This design was run with modified .lib files in place of the original ASAP7 PDK's. Gate delays, capacitances and power were changed (see the excerpt below), so these are not the results of the original ASAP7. The PDK's .lef, .gds and wire RC files are unchanged.

===== config.mk =====
export PLATFORM = asap7
export DESIGN_NAME = hazard_stall_unit
export DESIGN_NICKNAME = d
export VERILOG_FILES = /design/src/rtl/hazard_stall_unit.sv
export SDC_FILE = /design/constraint.sdc
export NUM_CORES = 1
export LEC_CHECK = 0
export BUFFER_PORTS_ARGS = -buffer_cell BUFx3_ASAP7_75t_R
export CAP_MARGIN = 10
export CORE_MARGIN = 1
export CORE_UTILIZATION = 55
export CORNER = TC
export DETAILED_ROUTE_END_ITERATION = 8
export PLACE_DENSITY = 0.81
export SYNTH_ARGS = -nofsm -noshare
export SYNTH_HDL_FRONTEND = slang
export SYNTH_SLANG_ARGS = --single-unit
export TC_NLDM_LIB_FILES = /design/modified/asap7sc7p5t_AO_RVT_TT_nldm_211120.lib /design/modified/asap7sc7p5t_INVBUF_RVT_TT_nldm_220122.lib /design/modified/asap7sc7p5t_OA_RVT_TT_nldm_211120.lib /design/modified/asap7sc7p5t_SIMPLE_RVT_TT_nldm_211120.lib /design/modified/asap7sc7p5t_SEQ_RVT_TT_nldm_220123.lib

===== constraint.sdc =====
# times in ps, capacitances in fF
create_clock -name clk -period 380 [get_ports clk]
set_input_delay 38 -clock clk [delete_from_list [all_inputs] [get_ports clk]]
set_output_delay 38 -clock clk [all_outputs]
set_load 1 [all_outputs]

===== src/rtl/hazard_stall_unit.sv =====
// hazard_stall_unit
//   Stall/flush controller for the 5-stage pipeline. It handles the hazards
//   that forwarding cannot hide:
//     - load-use dependencies, by inserting one bubble;
//     - taken branches, by flushing IF/ID and ID/EX;
//     - multi-cycle data-memory accesses, by freezing the whole pipe.
//   It also keeps saturating stall and flush counters.
// Ports
//   clk, rstn                     clock, async active-low reset
//   readAddr1/2_ID, useRs1/2_ID   ID source operands and their use flags
//   memWrite_ID                   ID instruction is a store
//   memRead_EX, writeAddr_EX      EX load and its destination
//   branchTaken_EX                EX redirect
//   memReq_MEM, memReady          data-memory handshake
//   stall*/flush*/bubbleMEMWB     pipeline register controls (combinational)
//   memWaiting, memTimeout        wait FSM status (registered)
//   stallCycles, flushCount       saturating performance counters
module hazard_stall_unit #(
  parameter int REG_IDX_WIDTH = 5,
  parameter int CNT_WIDTH     = 32,
  parameter int MEM_TIMEOUT   = 255
) (
  input  logic                     clk,
  input  logic                     rstn,
  input  logic [REG_IDX_WIDTH-1:0] readAddr1_ID,
  input  logic [REG_IDX_WIDTH-1:0] readAddr2_ID,
  input  logic                     useRs1_ID,
  input  logic                     useRs2_ID,
  input  logic                     memWrite_ID,
  input  logic                     memRead_EX,
  input  logic [REG_IDX_WIDTH-1:0] writeAddr_EX,
  input  logic                     branchTaken_EX,
  input  logic                     memReq_MEM,
  input  logic                     memReady,
  output logic                     stallPC,
  output logic                     stallIFID,
  output logic                     flushIFID,
  output logic                     stallIDEX,
  output logic                     flushIDEX,
  output logic                     stallEXMEM,
  output logic                     bubbleMEMWB,
  output logic                     memWaiting,
  output logic                     memTimeout,
  output logic [CNT_WIDTH-1:0]     stallCycles,
  output logic [CNT_WIDTH-1:0]     flushCount
);

  localparam int WCW = $clog2(MEM_TIMEOUT + 1);
  localparam logic [WCW-1:0] WAIT_MAX = WCW'(MEM_TIMEOUT);

  typedef enum logic {ST_RUN, ST_WAIT} state_e;

  state_e               state_q, state_d;
  logic [WCW-1:0]       wait_cnt_q, wait_cnt_d;
  logic                 timeout_q, timeout_d;
  logic [CNT_WIDTH-1:0] stall_cnt_q, stall_cnt_d;
  logic [CNT_WIDTH-1:0] flush_cnt_q, flush_cnt_d;

  logic load_use, mem_stall, br_flush, lu_stall;

  // A store matching only on rs2 gets its data forwarded WB->MEM, so it
  // does not need the bubble.
  always_comb begin
    load_use  = memRead_EX && (writeAddr_EX != '0) &&
                ((useRs1_ID && (readAddr1_ID == writeAddr_EX)) ||
                 (useRs2_ID && (readAddr2_ID == writeAddr_EX) && !memWrite_ID));
    mem_stall = memReq_MEM && !memReady;
    br_flush  = branchTaken_EX && !mem_stall;
    lu_stall  = load_use && !branchTaken_EX && !mem_stall;
  end

  // Control outputs are gated by rstn so that they drop the instant reset
  // is asserted, even with hazard inputs still active.
  always_comb begin
    stallPC     = 1'b0;
    stallIFID   = 1'b0;
    flushIFID   = 1'b0;
    stallIDEX   = 1'b0;
    flushIDEX   = 1'b0;
    stallEXMEM  = 1'b0;
    bubbleMEMWB = 1'b0;
    if (rstn) begin
      if (mem_stall) begin
        stallPC     = 1'b1;
        stallIFID   = 1'b1;
        stallIDEX   = 1'b1;
        stallEXMEM  = 1'b1;
        bubbleMEMWB = 1'b1;
      end else if (br_flush) begin
        flushIFID   = 1'b1;
        flushIDEX   = 1'b1;
      end else if (lu_stall) begin
        stallPC     = 1'b1;
        stallIFID   = 1'b1;
        flushIDEX   = 1'b1;
      end
    end
  end

  // Wait FSM. Leaving WAIT happens on the first cycle the freeze is not
  // needed (normally memReady), so the completing cycle is not frozen.
  always_comb begin
    state_d    = state_q;
    wait_cnt_d = wait_cnt_q;
    case (state_q)
      ST_RUN: begin
        if (mem_stall) begin
          state_d    = ST_WAIT;
          wait_cnt_d = WCW'(1);
        end
      end
      ST_WAIT: begin
        if (mem_stall) begin
          if (wait_cnt_q != WAIT_MAX) wait_cnt_d = wait_cnt_q + WCW'(1);
        end else begin
          state_d    = ST_RUN;
          wait_cnt_d = '0;
        end
      end
      default: begin
        state_d    = ST_RUN;
        wait_cnt_d = '0;
      end
    endcase
    timeout_d = timeout_q || ((state_d == ST_WAIT) && (wait_cnt_d == WAIT_MAX));
  end

  always_comb begin
    stall_cnt_d = stall_cnt_q;
    flush_cnt_d = flush_cnt_q;
    if ((mem_stall || lu_stall) && (stall_cnt_q != '1))
      stall_cnt_d = stall_cnt_q + CNT_WIDTH'(1);
    if (br_flush && (flush_cnt_q != '1))
      flush_cnt_d = flush_cnt_q + CNT_WIDTH'(1);
  end

  always_ff @(posedge clk or negedge rstn) begin
    if (!rstn) begin
      state_q     <= ST_RUN;
      wait_cnt_q  <= '0;
      timeout_q   <= 1'b0;
      stall_cnt_q <= '0;
      flush_cnt_q <= '0;
    end else begin
      state_q     <= state_d;
      wait_cnt_q  <= wait_cnt_d;
      timeout_q   <= timeout_d;
      stall_cnt_q <= stall_cnt_d;
      flush_cnt_q <= flush_cnt_d;
    end
  end

  assign memWaiting  = (state_q == ST_WAIT);
  assign memTimeout  = timeout_q;
  assign stallCycles = stall_cnt_q;
  assign flushCount  = flush_cnt_q;

endmodule


===== asap7_excerpts/config.mk =====
# Some lines of asap7/config.mk
# The design's config.mk overrides what is set with ?=.
export DONT_USE_CELLS          = *x1p*_ASAP7* *xp*_ASAP7*
export DONT_USE_CELLS          += SDF* ICG*
export PLACE_DENSITY ?= 0.60
export MIN_ROUTING_LAYER       ?= M2
export MIN_CLK_ROUTING_LAYER   ?= M4
export MAX_ROUTING_LAYER       ?= M7

===== asap7_excerpts/tech.lef =====
# Some lines of asap7/lef/asap7_tech_1x_201209.lef
LAYER M2
  TYPE ROUTING ;
  DIRECTION HORIZONTAL ;
  WIDTH 0.018 ;
  PITCH 0.045 0.036 ;
END M2
LAYER M3
  TYPE ROUTING ;
  DIRECTION VERTICAL ;
  PITCH 0.036 ;
  WIDTH 0.018 ;
END M3
LAYER M4
  TYPE ROUTING ;
  DIRECTION HORIZONTAL ;
  PITCH 0.048 ;
  WIDTH 0.024 ;
END M4
LAYER M5
  TYPE ROUTING ;
  DIRECTION VERTICAL ;
  PITCH 0.048 ;
  WIDTH 0.024 ;
END M5
LAYER M6
  TYPE ROUTING ;
  DIRECTION HORIZONTAL ;
  PITCH 0.064 ;
  WIDTH 0.032 ;
END M6
LAYER M7
  TYPE ROUTING ;
  DIRECTION VERTICAL ;
  PITCH 0.064 ;
  WIDTH 0.032 ;
  TYPE ROUTING ;
  DIRECTION VERTICAL ;
END M7
# Some lines of asap7/lef/asap7sc7p5t_28_R_1x_220121a.lef
SITE asap7sc7p5t
  CLASS CORE ;
  SIZE 0.054 BY 0.270 ;
END asap7sc7p5t

===== asap7_excerpts/setRC.tcl =====
# Some lines of asap7/setRC.tcl
# Resistance in kohm and capacitance in fF, per um of wire. Final timing uses extracted values instead.
set_layer_rc -layer M2 -resistance 4.62311E-02 -capacitance 1.84542E-01
set_layer_rc -layer M3 -resistance 3.63251E-02 -capacitance 1.53955E-01
set_layer_rc -layer M4 -resistance 2.03083E-02 -capacitance 1.89434E-01
set_layer_rc -layer M5 -resistance 1.93005E-02 -capacitance 1.71593E-01
set_layer_rc -layer M6 -resistance 1.18619E-02 -capacitance 1.76146E-01
set_layer_rc -layer M7 -resistance 1.25311E-02 -capacitance 1.47030E-01
set_wire_rc -signal -resistance 3.23151E-02 -capacitance 1.73323E-01
set_wire_rc -clock -resistance 5.13971E-02 -capacitance 1.44549E-01

===== asap7_excerpts/modified/cells.lib =====
/* modified .lib (not the original values) */
/* Excerpt of the modified library that the flow read. Cells: for some kinds of gate, the type with
   the most total area after synthesis (run 1). Some cells of the worst setup path after layout (run
   1) are included. Some of that path's arcs have their delay table, with only the index points near
   the path's slews and loads. Where several tables fit an arc's edges, the slowest sets its delay;
   tables that set no delay on this path are left out. The other tables are samples, cut to their
   first index points. All files have the units and conditions of the first. Other cells, attributes
   and tables are omitted. */
/* /design/modified/asap7sc7p5t_AO_RVT_TT_nldm_211120.lib (modified) */
library (asap7sc7p5t_AO_RVT_TT_nldm_211120) {
  delay_model : table_lookup;
  capacitive_load_unit (1,ff);
  leakage_power_unit : "1pW";
  time_unit : "1ps";
  voltage_unit : "1V";
  nom_voltage : 0.7;
  lu_table_template (delay_template_7x7_x1) {
    variable_1 : input_net_transition;
    variable_2 : total_output_net_capacitance;
  }
  cell (AO21x1_ASAP7_75t_R) {
    area : 0.08748;
    leakage_power () {
      value : 151.666;
    }
    pin (Y) {
      direction : output;
      function : "(A1 * A2) + (B)";
      max_capacitance : 46.08;
      timing () {
        related_pin : "A2";
        timing_sense : positive_unate;
        timing_type : combinational;
        cell_rise (delay_template_7x7_x1) {
          index_1 ("10, 20");
          index_2 ("5.76, 11.52, 23.04, 46.08");
          values ( \
            "36.7946, 58.1907, 100.867, 186.159", \
            "39.5175, 60.9341, 103.611, 188.886" \
          );
        }
      }
    }
    pin (A1) {
      direction : input;
      capacitance : 0.761754;
    }
    pin (A2) {
      direction : input;
      capacitance : 0.780927;
    }
    pin (B) {
      direction : input;
      capacitance : 0.78191;
    }
  }
}
/* /design/modified/asap7sc7p5t_INVBUF_RVT_TT_nldm_220122.lib (modified) */
library (asap7sc7p5t_INVBUF_RVT_TT_nldm_211120) {
  lu_table_template (delay_template_7x7_x1) {
    variable_1 : input_net_transition;
    variable_2 : total_output_net_capacitance;
  }
  power_lut_template (power_template_7x7_x1) {
    variable_1 : input_transition_time;
    variable_2 : total_output_net_capacitance;
  }
  cell (BUFx2_ASAP7_75t_R) {
    area : 0.0729;
    leakage_power () {
      value : 80.4913;
    }
    pin (Y) {
      direction : output;
      function : "A";
      max_capacitance : 92.16;
      timing () {
        related_pin : "A";
        timing_sense : positive_unate;
        timing_type : combinational;
        cell_rise (delay_template_7x7_x1) {
          index_1 ("5, 10");
          index_2 ("1.44, 2.88");
          values ( \
            "14.7396, 17.6254", \
            "16.2869, 19.112" \
          );
        }
      }
    }
    pin (A) {
      direction : input;
      capacitance : 0.512908;
    }
  }
  cell (INVx1_ASAP7_75t_R) {
    area : 0.04374;
    leakage_power () {
      value : 36.3227;
    }
    pin (Y) {
      direction : output;
      function : "!A";
      max_capacitance : 46.08;
      timing () {
        related_pin : "A";
        timing_sense : negative_unate;
        timing_type : combinational;
        cell_rise (delay_template_7x7_x1) {
          index_1 ("5, 10");
          index_2 ("0.72, 1.44, 2.88");
          values ( \
            "5.59479, 7.97141, 12.6162", \
            "7.04648, 9.40888, 14.0234" \
          );
        }
      }
      internal_power () {
        related_pin : "A";
        rise_power (power_template_7x7_x1) {
          index_1 ("5, 10");
          index_2 ("0.72, 1.44, 2.88");
          values ( \
            "0.205463, 0.210839, 0.214471", \
            "0.196441, 0.201512, 0.203065" \
          );
        }
      }
    }
    pin (A) {
      direction : input;
      capacitance : 0.663323;
    }
  }
}
/* /design/modified/asap7sc7p5t_OA_RVT_TT_nldm_211120.lib (modified) */
library (asap7sc7p5t_OA_RVT_TT_nldm_211120) {
  lu_table_template (delay_template_7x7_x1) {
    variable_1 : input_net_transition;
    variable_2 : total_output_net_capacitance;
  }
  cell (OA21x2_ASAP7_75t_R) {
    area : 0.10206;
    leakage_power () {
      value : 202.717;
    }
    pin (Y) {
      direction : output;
      function : "(A1 * B) + (A2 * B)";
      max_capacitance : 92.16;
      timing () {
        related_pin : "A1";
        timing_sense : positive_unate;
        timing_type : combinational;
        cell_rise (delay_template_7x7_x1) {
          index_1 ("5, 10");
          index_2 ("1.44, 2.88");
          values ( \
            "19.3521, 22.7357", \
            "20.7475, 24.1287" \
          );
        }
      }
    }
    pin (A1) {
      direction : input;
      capacitance : 0.765464;
    }
    pin (A2) {
      direction : input;
      capacitance : 0.80715;
    }
    pin (B) {
      direction : input;
      capacitance : 0.790263;
    }
  }
}
/* /design/modified/asap7sc7p5t_SIMPLE_RVT_TT_nldm_211120.lib (modified) */
library (asap7sc7p5t_SIMPLE_RVT_TT_nldm_211120) {
  lu_table_template (delay_template_7x7_x1) {
    variable_1 : input_net_transition;
    variable_2 : total_output_net_capacitance;
  }
  power_lut_template (power_template_7x7_x1) {
    variable_1 : input_transition_time;
    variable_2 : total_output_net_capacitance;
  }
  cell (AND2x2_ASAP7_75t_R) {
    area : 0.08748;
    leakage_power () {
      value : 92.8673;
    }
    pin (Y) {
      direction : output;
      function : "(A * B)";
      max_capacitance : 92.16;
      timing () {
        related_pin : "A";
        timing_sense : positive_unate;
        timing_type : combinational;
        cell_rise (delay_template_7x7_x1) {
          index_1 ("5, 10, 20");
          index_2 ("1.44, 2.88, 5.76");
          values ( \
            "19.4254, 23.0074, 29.2308", \
            "20.6363, 24.2075, 30.4549", \
            "22.944, 26.5091, 32.7406" \
          );
        }
      }
    }
    pin (A) {
      direction : input;
      capacitance : 0.657323;
    }
    pin (B) {
      direction : input;
      capacitance : 0.715798;
    }
  }
  cell (NAND2x1_ASAP7_75t_R) {
    area : 0.08748;
    leakage_power () {
      value : 72.076;
    }
    pin (Y) {
      direction : output;
      function : "(!A) + (!B)";
      max_capacitance : 46.08;
      timing () {
        related_pin : "A";
        timing_sense : negative_unate;
        timing_type : combinational;
        cell_rise (delay_template_7x7_x1) {
          index_1 ("5, 10");
          index_2 ("0.72, 1.44, 2.88");
          values ( \
            "9.44316, 12.1406, 17.4017", \
            "11.0042, 13.7901, 19.0337" \
          );
        }
      }
    }
    pin (A) {
      direction : input;
      capacitance : 1.21793;
    }
    pin (B) {
      direction : input;
      capacitance : 1.21811;
    }
  }
  cell (NOR2x1_ASAP7_75t_R) {
    area : 0.08748;
    leakage_power () {
      value : 61.5471;
    }
    pin (Y) {
      direction : output;
      function : "(!A * !B)";
      max_capacitance : 46.08;
      timing () {
        related_pin : "A";
        timing_sense : negative_unate;
        timing_type : combinational;
        cell_rise (delay_template_7x7_x1) {
          index_1 ("20, 40, 80");
          index_2 ("0.72, 1.44, 2.88");
          values ( \
            "11.186, 13.8582, 18.6017", \
            "13.8894, 17.1083, 22.7012", \
            "17.3058, 21.5739, 28.6084" \
          );
        }
      }
    }
    pin (A) {
      direction : input;
      capacitance : 0.981333;
    }
    pin (B) {
      direction : input;
      capacitance : 0.996836;
    }
  }
  cell (NOR3x1_ASAP7_75t_R) {
    area : 0.16038;
    pin (Y) {
      direction : output;
      function : "(!A * !B * !C)";
      max_capacitance : 46.08;
      timing () {
        related_pin : "C";
        timing_sense : negative_unate;
        timing_type : combinational;
        cell_fall (delay_template_7x7_x1) {
          index_1 ("80, 160");
          index_2 ("1.44, 2.88");
          values ( \
            "29.352, 35.4293", \
            "40.2367, 48.2839" \
          );
        }
      }
    }
    pin (A) {
      direction : input;
      capacitance : 1.28952;
    }
    pin (B) {
      direction : input;
      capacitance : 1.25265;
    }
    pin (C) {
      direction : input;
      capacitance : 1.2105;
    }
  }
  cell (OR4x1_ASAP7_75t_R) {
    area : 0.10206;
    leakage_power () {
      value : 70.1733;
    }
    pin (Y) {
      direction : output;
      function : "(A) + (B) + (C) + (D)";
      max_capacitance : 46.08;
    }
    pin (A) {
      direction : input;
      capacitance : 0.745219;
    }
    pin (B) {
      direction : input;
      capacitance : 0.689819;
    }
    pin (C) {
      direction : input;
      capacitance : 0.684721;
    }
    pin (D) {
      direction : input;
      capacitance : 0.70904;
    }
  }
  cell (OR5x1_ASAP7_75t_R) {
    area : 0.11664;
    pin (Y) {
      direction : output;
      function : "(A) + (B) + (C) + (D) + (E)";
      max_capacitance : 46.08;
      timing () {
        related_pin : "E";
        timing_sense : positive_unate;
        timing_type : combinational;
        cell_fall (delay_template_7x7_x1) {
          index_1 ("10, 20, 40");
          index_2 ("2.88, 5.76, 11.52");
          values ( \
            "43.7527, 52.6486, 68.0328", \
            "45.1656, 54.0601, 69.4586", \
            "47.5911, 56.4845, 71.877" \
          );
        }
      }
    }
    pin (A) {
      direction : input;
      capacitance : 0.645826;
    }
    pin (B) {
      direction : input;
      capacitance : 0.587084;
    }
    pin (C) {
      direction : input;
      capacitance : 0.585008;
    }
    pin (D) {
      direction : input;
      capacitance : 0.585795;
    }
    pin (E) {
      direction : input;
      capacitance : 0.63243;
    }
  }
  cell (TIEHIx1_ASAP7_75t_R) {
    area : 0.04374;
    leakage_power () {
      value : 0.57871;
    }
    pin (H) {
      direction : output;
      function : "1";
    }
  }
  cell (XNOR2x2_ASAP7_75t_R) {
    area : 0.16038;
    leakage_power () {
      value : 141.922;
    }
    pin (Y) {
      direction : output;
      function : "(A * B) + (!A * !B)";
      max_capacitance : 92.16;
      timing () {
        related_pin : "B";
        timing_sense : negative_unate;
        timing_type : combinational;
        when : "!A";
        cell_rise (delay_template_7x7_x1) {
          index_1 ("20, 40, 80");
          index_2 ("1.44, 2.88");
          values ( \
            "19.9605, 21.9767", \
            "22.9781, 24.9924", \
            "27.1487, 29.1676" \
          );
        }
      }
      internal_power () {
        related_pin : "B";
        when : "!A";
        rise_power (power_template_7x7_x1) {
          index_1 ("5, 10");
          index_2 ("1.44, 2.88");
          values ( \
            "0.675774, 0.68659", \
            "0.67031, 0.680678" \
          );
        }
      }
    }
    pin (A) {
      direction : input;
      capacitance : 0.982382;
    }
    pin (B) {
      direction : input;
      capacitance : 0.949751;
    }
  }
}
/* /design/modified/asap7sc7p5t_SEQ_RVT_TT_nldm_220123.lib (modified) */
library (asap7sc7p5t_SEQ_RVT_TT_nldm_220123) {
  lu_table_template (delay_template_7x7) {
    variable_1 : input_net_transition;
    variable_2 : total_output_net_capacitance;
  }
  power_lut_template (passive_power_template_7x1) {
    variable_1 : input_transition_time;
  }
  cell (DFFASRHQNx1_ASAP7_75t_R) {
    area : 0.37908;
    leakage_power () {
      value : 201.988;
    }
    pin (QN) {
      direction : output;
      function : "IQN";
      max_capacitance : 46.08;
      timing () {
        related_pin : "CLK";
        timing_sense : non_unate;
        timing_type : rising_edge;
        cell_fall (delay_template_7x7) {
          index_1 ("10, 20, 40, 80");
          index_2 ("2.88, 5.76, 11.52");
          values ( \
            "55.1563, 65.8996, 83.1952", \
            "57.845, 68.5902, 85.8872", \
            "62.3791, 73.1275, 90.4368", \
            "68.9558, 79.7071, 97.0192" \
          );
        }
      }
    }
    pin (CLK) {
      direction : input;
      capacitance : 0.476786;
      internal_power () {
        when : "(!D * !RESETN * !SETN * !QN)";
        rise_power (passive_power_template_7x1) {
          index_1 ("5, 10, 20");
          values ( \
            "0.307066, 0.303724, 0.298112" \
          );
        }
      }
    }
    pin (D) {
      direction : input;
      capacitance : 0.578529;
    }
    pin (RESETN) {
      direction : input;
      capacitance : 0.761984;
    }
    pin (SETN) {
      direction : input;
      capacitance : 1.11183;
    }
    ff (IQN,IQNN) {
      clear : "!SETN";
      clocked_on : "CLK";
      next_state : "!D";
      preset : "!RESETN";
    }
  }
}

The following results are with the modified .lib, not the original.
==> The excerpt's cells in the synthesized netlist (run 1) <==
{ "synth_cells_by_type": {"columns": ["lib_cell", "n", "area_um2"], "rows": [
  ["DFFASRHQNx1", 74, 28.052],
  ["XNOR2x2", 51, 8.179],
  ["INVx1", 82, 3.587],
  ["OR4x1", 34, 3.470],
  ["OR5x1", 22, 2.566],
  ["OA21x2", 15, 1.531],
  ["BUFx2", 18, 1.312],
  ["NOR2x1", 12, 1.050],
  ["AO21x1", 10, 0.875],
  ["NOR3x1", 5, 0.802],
  ["AND2x2", 7, 0.612],
  ["NAND2x1", 4, 0.350],
  ["TIEHIx1", 1, 0.044],
  ["types not in the excerpt (18)", 86, 9.287],
  ["total", 421, 61.717]
]} }

==> Cell delays on the worst setup path of the routed design (run 1) <==
With extracted wires. A load is pins plus wire; the timer also models wire resistance, so a delay can differ from the table's value at that load.
{ "layout_launch": {"path_kind": "flip-flop to flip-flop", "launch_clock_arrival_ps": 54.9} }
{ "layout_arcs": {"columns": ["lib_cell", "arc", "edge_in_out", "input_wire_delay_ps", "in_slew_ps", "load_cap_fF", "arc_delay_ps", "t_out_ps"], "rows": [
  ["DFFASRHQNx1", "CLK -> QN", "rise -> fall", 0.0, 32.0, 5.11, 68.7, 123.6],
  ["OR5x1", "B -> Y", "fall -> fall", 0.3, 43.9, 4.32, 49.6, 173.5],
  ["OR5x1", "E -> Y", "fall -> fall", 0.3, 32.5, 7.40, 59.4, 233.2],
  ["NOR2x1", "A -> Y", "fall -> rise", 1.3, 48.6, 0.95, 15.7, 250.2],
  ["AO21x1", "A2 -> Y", "rise -> rise", 0.1, 15.2, 14.02, 66.9, 317.2],
  ["NOR3x1", "C -> Y", "rise -> fall", 4.1, 126.3, 2.03, 38.6, 359.9],
  ["XNOR2x2", "B -> Y", "fall -> rise", 0.1, 38.2, 0.87, 21.9, 381.9]
]} }
{ "layout_capture": {"arrival_ps": 382.0, "t_required_ps": 422.0, "path_slack_ps": 40.1} }

The following results are with the modified .lib, not the original.
==> results of run 1 <==
==> worst max-delay path, stage by stage, from the launching register on <==
cell and delay [ps]:
DFFASRHQNx1 69, OR5x1 50, OR5x1 59, NOR2x1 16, AO21x1 67, NOR3x1 39, XNOR2x2 22
==> how the worst max path moves through the flow <==
stage             startpoint              to  slack [ps]
2_1_floorplan  flushCount[1]  flushCount[31]          97
3_3_place_gp   flushCount[1]  flushCount[18]          52
3_5_place_dp   flushCount[1]  flushCount[18]          47
4_1_cts        flushCount[1]   flushCount[2]          42
5_1_grt        flushCount[1]   flushCount[2]          29
6_report       flushCount[1]   flushCount[2]          40
==> layout make-up <==
type / count / area share
Clock inverter: 2 / 0.00175
Tie cell: 74 / 0.0432
Clock buffer: 13 / 0.0144
Multi-Input combinational cell: 240 / 0.372
Inverter: 82 / 0.0479
Timing Repair Buffer: 100 / 0.117
Sequential cell: 74 / 0.374
Tap cell: 76 / 0.0296
==> state kept, by name, summed over array words and instances, names as in the netlist <==
signal       flops
memTimeout       1
wait_cnt_q       8
flushCount      32
stallCycles     32
memWaiting       1
==> routing by layer <==
layer / wire length (um) / vias to the layer above / share of wire
M7: 0 / - / 0
M6: 0 / 0 / 0
M5: 53 / 2 / 0.044
M4: 132 / 76 / 0.11
M3: 604 / 313 / 0.50
M2: 409 / 2455 / 0.34
M1: - / 1656 / -
==> Yosys cell counts, types with 5 or more instances <==
library cell and number:
AND2x2 7, AND3x1 7, AND4x1 6, AO21x1 10
AOI21x1 6, BUFx2 18, BUFx6f 5, DFFASRHQNx1 74
INVx1 82, NOR2x1 12, NOR3x1 5, OA21x2 15
OAI21x1 6, OR3x1 34, OR4x1 34, OR5x1 22
XNOR2x2 51
==> where the power goes <==
group | leakage (nW) | switching, mW | internal, mW
clock | 0.735 | 0.0790 | 0.0544
combinational | 27.5 | 0.0756 | 0.136
sequential | 8.84 | 0.0447 | 0.257
total | 37.1 | 0.199 | 0.448
==> cell families after synthesis <==
kind of cell,after synthesis,synth area share
other,1,0.000709
buffers and inverters,106,0.0926
xor gates and xnor gates,55,0.144
AOI/OAI and AO/OA,48,0.0874
and+or+nand+nor,137,0.221
DFF,74,0.455
==> impl_results.md, run 1 <==
* Status: completed
* Grt total ovfl at 0
* MaxCap Viol Count at 0
* Crit share post-route at 0.895
* Fillcell total at approximately 570
* Starting density of the core at 0.571
* Grt M2 use at 0.200
* # diodes at 0
* Post-CTS Hold Fix Bufs at 1
* Placeable core area at 108 um^2
* Average vias per placed instance at 6.81
* Yosys top cell area share at 0.455
* Worst hold margin at 4.91 ps
* Max Root-Sink Buffers at 2
* M3 Track Usage GR at 0.183
* Most frequent cells in the layout: BUFx3, INVx1, DFFASRHQNx1, TIEHIx1, XNOR2x2
* Final non-filler cell total at approximately 660
* Avg Inst Size Synth at around 0.15 um^2
* Worst reg2reg path depth at 6
* Final WS setup at roughly 40 ps
* Worst reg2reg path startpoint: flushCount[1]
* H-tree depth at 3
* FP Rows at 38
* PD cells at between 8000 and 9000 nW/um^2
* Reg-to-reg endpoint: flushCount[2]
* Post-Syn Area at between 60 and 70 um^2
* Initial drt markers at 140
* DR WL/cell at around 1.8 um
* WP data required at between 400 and 500 ps
* Ys flop type: DFFASRHQNx1
* Tot Pwr at 0.647 mW
* Cts repair resizes at 0
* Fmax at around 2900 MHz
* Synth unique cells at 31
* Area leader, netlist: DFFASRHQNx1
* Final setup viols at 0
* Routability cong. at approximately 0.57
* RSZ-0062 raised after global routing: no
* Largest cells by area after synthesis: DFFASRHQNx1, XNOR2x2, INVx1
* Total Routing Usage GR at 0.0921
* Most common cell after layout, fill and taps aside: BUFx3
* Worst slew pin tran at 129 ps
* Crit start category: register
* Crit path max fanout at 15
* CTS Buf Count at 9
* Crit end category: register
* Path category of the worst min-delay check: input port to asynchronous set/reset pin
* P&R area growth vs syn at 21.4%
* WS Path Type: register to register
* Io pins at 97
* Minimum clock period at 340 ps
* M4 global-route usage at 0.0375
* DRT Pass-1 Iters at 3
* Worst-skew pair later-pin latency at about 55 ps
* Via count at roughly 4500
* Share of layout cells above drive strength 1 at 0.337
* Final Util at 0.694
* Worst slack at placement at around 47 ps
* VDD IR-drop max at roughly 0.0046 V
* Number of global-route vias before repair at between 4000 and 5000
* Setup TNS at 0 ps
* Clock sinks at 74
* DRT antenna net count at 0
* Ys async rst share at 1.00
* Clock Skew at between 5 and 6 ps
* Worst path arrival time at 382 ps
* Placed cell area at 73.7 um^2
* First-pass GRT wire length at a little under 2 mm
* Lkg Pwr at roughly 37 nW
* CTS tree: built
* Hold Violations, Final at 0
* Mapped Cells at between 400 and 500
* Layer with the highest usage: M2
* PortBufs at 96
* R2r setup slk at between 40 and 50 ps
* Nets@finish at about 600
* Largest net degree at the start of global routing at 46
* Sequential fraction of the synthesis area at 0.455
* Number of synthesized register bits at 74
* Postcts setup bufs at 0
* Inst Count DP at approximately 650
* Multi-input logic area at ~28 um^2
* Final WL at 1.20 mm
* Final instance area at approximately 75 um^2
* DP Wirelength at slightly above 900 um
* Area of the die at roughly 160 um^2
* Sequential Area at 28.1 um^2
* Slew margin rel. at 0.598
* CTS root buffer: BUFx2
* Worst-path clk slew at 32 ps
* Die H at about 13 um
* Die width at between 10 and 15 um
* Max-slew violations at 0
* Number of remaining DRC errors at 0
* Synth Warn # at 1
Note: power is estimated with default switching activity, not from simulation.
==> inputs of run 2 (changes only) <==
==> constraint.sdc (replaced) <==
# times in ps, capacitances in fF
create_clock -name clk -period 380 [get_ports clk]
set_input_delay 19 -clock clk [delete_from_list [all_inputs] [get_ports clk]]
set_output_delay 19 -clock clk [all_outputs]
set_load 1 [all_outputs]
The following results are with the modified .lib, not the original.
==> impl_results.md, run 2 (synthesis results as in run 1) <==
* Hold Violations, Final at 0
* Clock sinks at 74
* Crit end category: register
* DRT Pass-1 Iters at 3
* Largest net degree at the start of global routing at slightly above 40
* DRT antenna net count at 0
* CTS tree: built
* Crit path max fanout at 15
* CP max stage delay at 68 ps
* FP Rows at 38
* Worst slew pin tran at around 140 ps
* Via count at ~4400
* Slew margin rel. at 0.573
* Buffers & Inverters on Critical Path at 0
* Path category of the worst min-delay check: input port to register
* WP data required at around 420 ps
* VDD IR-drop max at roughly 0.0042 V
* PortBufs at 96
* Share of layout cells above drive strength 1 at 0.337
* Number of remaining DRC errors at 0
* Grt total ovfl at 0
* Worst path arrival time at approximately 380 ps
* Most common cell after layout, fill and taps aside: BUFx3
* Cts repair resizes at 0
* R2r setup slk at about 39 ps
* Starting density of the core at 0.571
* CP top delay family: simple AND/OR/NAND/NOR gates
* DR WL/cell at around 1.8 um
* Worst hold margin at 6.94 ps
* Lkg Pwr at ~37 nW
* First-pass GRT wire length at about 2 mm
* P&R area growth vs syn at 21.4%
* Placeable core area at roughly 110 um^2
* MaxCap Viol Count at 0
* Final non-filler cell total at around 660
* Final WL at between 1 and 1.5 mm
* Average vias per placed instance at 6.72
* Crit-path cells: OR5x1, OR5x1, NOR2x1, AO21x1, NOR3x1, XNOR2x2
* Routability cong. at 0.551
* Nets@finish at just over 600
* RSZ-0062 raised after global routing: no
* Clock Skew at 5.61 ps
* H-tree depth at 3
* Worst-skew pair later-pin latency at between 50 and 60 ps
* Area of the die at approximately 160 um^2
* Minimum clock period at 341 ps
* Crit share post-route at 0.897
* Worst-path clk slew at 32 ps
* Status: completed
* Die H at about 13 um
* # diodes at 0
* WS Path Type: register to register
* Final setup viols at 0
* CP max-delay cell: DFFASRHQNx1
* Max-slew violations at 0
* Final Util at 0.693
* PD cells at 8530 nW/um^2
* Fmax at 2930 MHz
* CP dominant cell by count: OR5x1
* Io pins at 97
* Initial drt markers at between 100 and 150
* DP Wirelength at approximately 910 um
* Setup TNS at 0 ps
* Number of global-route vias before repair at 4282
* CTS root buffer: BUFx2
* Total Routing Usage GR at 0.0915
* Max Root-Sink Buffers at 2
* CTS Buf Count at 9
* Postcts setup bufs at 0
* Die width at about 13 um
* Most frequent cells in the layout: BUFx3, INVx1, DFFASRHQNx1, TIEHIx1, XNOR2x2
* Crit start category: register
* Inst Count DP at about 650
==> run 2: path summary, 6_finish.rpt <==
kind,startpoint,end,depth (start not counted)
setup / recovery,flushCount[1],flushCount[2],6
hold / removal,memReq_MEM,memWaiting,3
setup reg to reg,flushCount[1],flushCount[2],6
hold reg to reg,flushCount[31],flushCount[31],1
max in group asynchronous,rstn,flushCount[4],3
min in group asynchronous,rstn,memTimeout,3
==> run 2: cell type report <==
class                   count  area, um^2
fillers                   614        33.1
flip-flops and latches     74        28.1
multi-input cells         240        27.9
repair buffers            101        8.81
inverters                  82        3.59
tie cells                  74        3.24
well taps                  76        2.22
clock buffers              12       0.919
clock inverters             2       0.175
==> run 2: routing by layer <==
layer / up-vias / global-route usage / wire (um)
M4: 77 / 0.0288 / 122
M7: - / 0 / 0
M2: 2401 / 0.200 / 408
M5: 2 / 0.0389 / 59
M1: 1656 / - / -
M6: 0 / 0 / 0
M3: 303 / 0.183 / 585
==> run 2: through the flow <==
step / area (um^2) / setup WS [ps] / total power, mW
finish: 74.9 / 39.1 / 0.639
CTS: 74.9 / 45.1 / 0.643
detailed placement: 73.7 / 48.4 / 0.521
global route: 74.9 / 32.7 / 0.660
floorplan: 64.9 / 96.8 / 0.446
global placement: 73.7 / 52.2 / 0.518
==> run 2: report_power, final <==
part           switching, mW  internal, mW  total [mW]
Combinational         0.0749         0.136       0.211
Sequential            0.0438         0.257       0.301
Clock                 0.0787        0.0473       0.126
==> run 2: timing repair <==
action                                  CTS  global route
hold buffers                              2             0
endpoints found under the setup margin    0             0
endpoints found under the hold margin    34             0
==> run 2: worst reg2reg max path: stages (launching register included) <==
cell and delay (ps):
DFFASRHQNx1 68, OR5x1 50, OR5x1 60, NOR2x1 17
AO21x1 67, NOR3x1 43, XNOR2x2 22
==> inputs of run 3 (changes only) <==
- CELL_PAD_IN_SITES_DETAIL_PLACEMENT: default -> 1
- CELL_PAD_IN_SITES_GLOBAL_PLACEMENT: default -> 1
- CORE_UTILIZATION: 55 -> 45
- CTS_CLUSTER_SIZE: default -> 40
- PLACE_DENSITY: 0.81 -> default
- PLACE_DENSITY_LB_ADDON: default -> 0.1
The following results are with the modified .lib, not the original.
==> impl_results.md, run 3 (synthesis results as in run 1) <==
* FP Rows at 43
* DRT Pass-1 Iters at 2
* Hold Crit Depth at 3
* Via count at around 4400
* R2r setup slk at roughly 46 ps
* Worst-path clk slew at ~20 ps
* Crit share post-route at 0.878
* Crit path max fanout at 16
* Placed cell area at around 74 um^2
* Die H at between 10 and 15 um
* Fillcell total at around 1000
* Worst reg2reg path startpoint: flushCount[1]
* Final WS setup at around 46 ps
* Worst reg2reg path depth at 6
* Most frequent cells in the layout: BUFx3, INVx1, DFFASRHQNx1, TIEHIx1, XNOR2x2
* H-tree depth at 3
* WS Path Type: register to register
* DRT antenna net count at 0
* Hold Violations, Final at 0
* Worst slew pin tran at ~150 ps
* Share of layout cells above drive strength 1 at 0.342
* Io pins at between 90 and 100
* Clock sinks at 74
* Clock Skew at roughly 4.0 ps
* Largest net degree at the start of global routing at 47
* Post-CTS Hold Fix Bufs at 2
* First-pass GRT wire length at roughly 2.1 mm
* Hold Startpoint: memReq_MEM
* # diodes at 0
* DR WL/cell at 1.92 um
* CTS Buf Count at 9
* Final WL at 1.30 mm
* Crit end category: register
* Path category of the worst min-delay check: input port to register
* CTS tree: built
* WP data required at between 400 and 500 ps
* P&R area growth vs syn at 23.0%
* Fmax at approximately 3000 MHz
* Area of the die at 188 um^2
* Worst-skew pair later-pin latency at approximately 54 ps
* PortBufs at 96
* Reg-to-reg endpoint: flushCount[26]
* RSZ-0062 raised after global routing: no
* Routability cong. at around 0.53
* Final instance area at 75.9 um^2
* Most common cell after layout, fill and taps aside: BUFx3
* Die width at approximately 14 um
* VDD IR-drop max at between 0.004 and 0.005 V
* Nets@finish at 609
* Final Util at 0.561
* Cts repair resizes at 0
* Postcts setup bufs at 0
* Number of remaining DRC errors at 0
* Setup TNS at 0 ps
* Lkg Pwr at 37.7 nW
* Hold Crit Endpoint: memWaiting
* CTS root buffer: BUFx4
* Placeable core area at 135 um^2
* Worst path arrival time at between 300 and 400 ps
* Worst slack at placement at between 50 and 60 ps
* Average vias per placed instance at between 6 and 7
* Number of global-route vias before repair at 4421
* Minimum clock period at ~330 ps
* DP Wirelength at roughly 1000 um
* Max Root-Sink Buffers at 2
* MaxCap Viol Count at 0
* Status: completed
* PD cells at between 8000 and 9000 nW/um^2
* Max-slew violations at 0
* Slew margin rel. at 0.545
* Starting density of the core at 0.456
* Grt total ovfl at 0
* Crit start category: register
* Total Routing Usage GR at 0.0854
* Initial drt markers at a little under 90
* Final setup viols at 0
-- run 3: worst max-delay path by stage --
| stage | end | slack (ps) | startpoint | cells after the start |
|---|---|---|---|---|
| 2_1_floorplan | flushCount[31] | 97 | flushCount[1] | 7 |
| 4_1_cts | flushCount[16] | 47 | flushCount[0] | 6 |
| 5_1_grt | flushCount[26] | 37 | flushCount[1] | 6 |
| 6_report | flushCount[26] | 46 | flushCount[1] | 6 |
| 3_5_place_dp | flushCount[16] | 51 | flushCount[1] | 6 |
| 3_3_place_gp | flushCount[26] | 57 | flushCount[1] | 6 |
-- run 3: worst max-delay path, cell delays in order (launching register included) --
cell and delay (ps):
DFFASRHQNx1 66, OR5x1 50, OR5x1 61, OR4x1 71
BUFx3 36, OAI21x1 13, AND2x2 21
-- run 3: layer usage --
metal | GRT usage | wire length, um | up-vias
M7 | 0 | 0 | -
M6 | 0 | 0 | 0
M5 | 0.0337 | 56 | 0
M4 | 0.0216 | 89 | 75
M3 | 0.176 | 677 | 242
M2 | 0.185 | 473 | 2455
M1 | - | - | 1663
-- run 3: layout make-up --
class | instances | area, um^2 | share of cell area
Tie cell | 74 | 3.24 | 0.0426
Clock buffer | 14 | 1.37 | 0.0181
Sequential cell | 74 | 28.1 | 0.370
Timing Repair Buffer | 104 | 9.13 | 0.120
Inverter | 82 | 3.59 | 0.0472
Clock inverter | 2 | 0.131 | 0.00173
Multi-Input combinational cell | 240 | 27.9 | 0.368
Tap cell | 86 | 2.51 | 0.0330
-- run 3: through the flow --
step	instances	power, mW	hold slack, ps
after detailed placement	658	0.523	38.6
after floorplan	494	0.446	2.07
after global placement	658	0.519	38.7
after CTS	676	0.682	9.53
final	676	0.677	11.4
after global routing	676	0.698	10.9
-- run 3: power by group --
group	switching [mW]	total, mW	internal, mW
Combinational	0.0762	0.214	0.137
Clock	0.0814	0.160	0.0791
Sequential	0.0444	0.303	0.258
Total	0.202	0.677	0.475
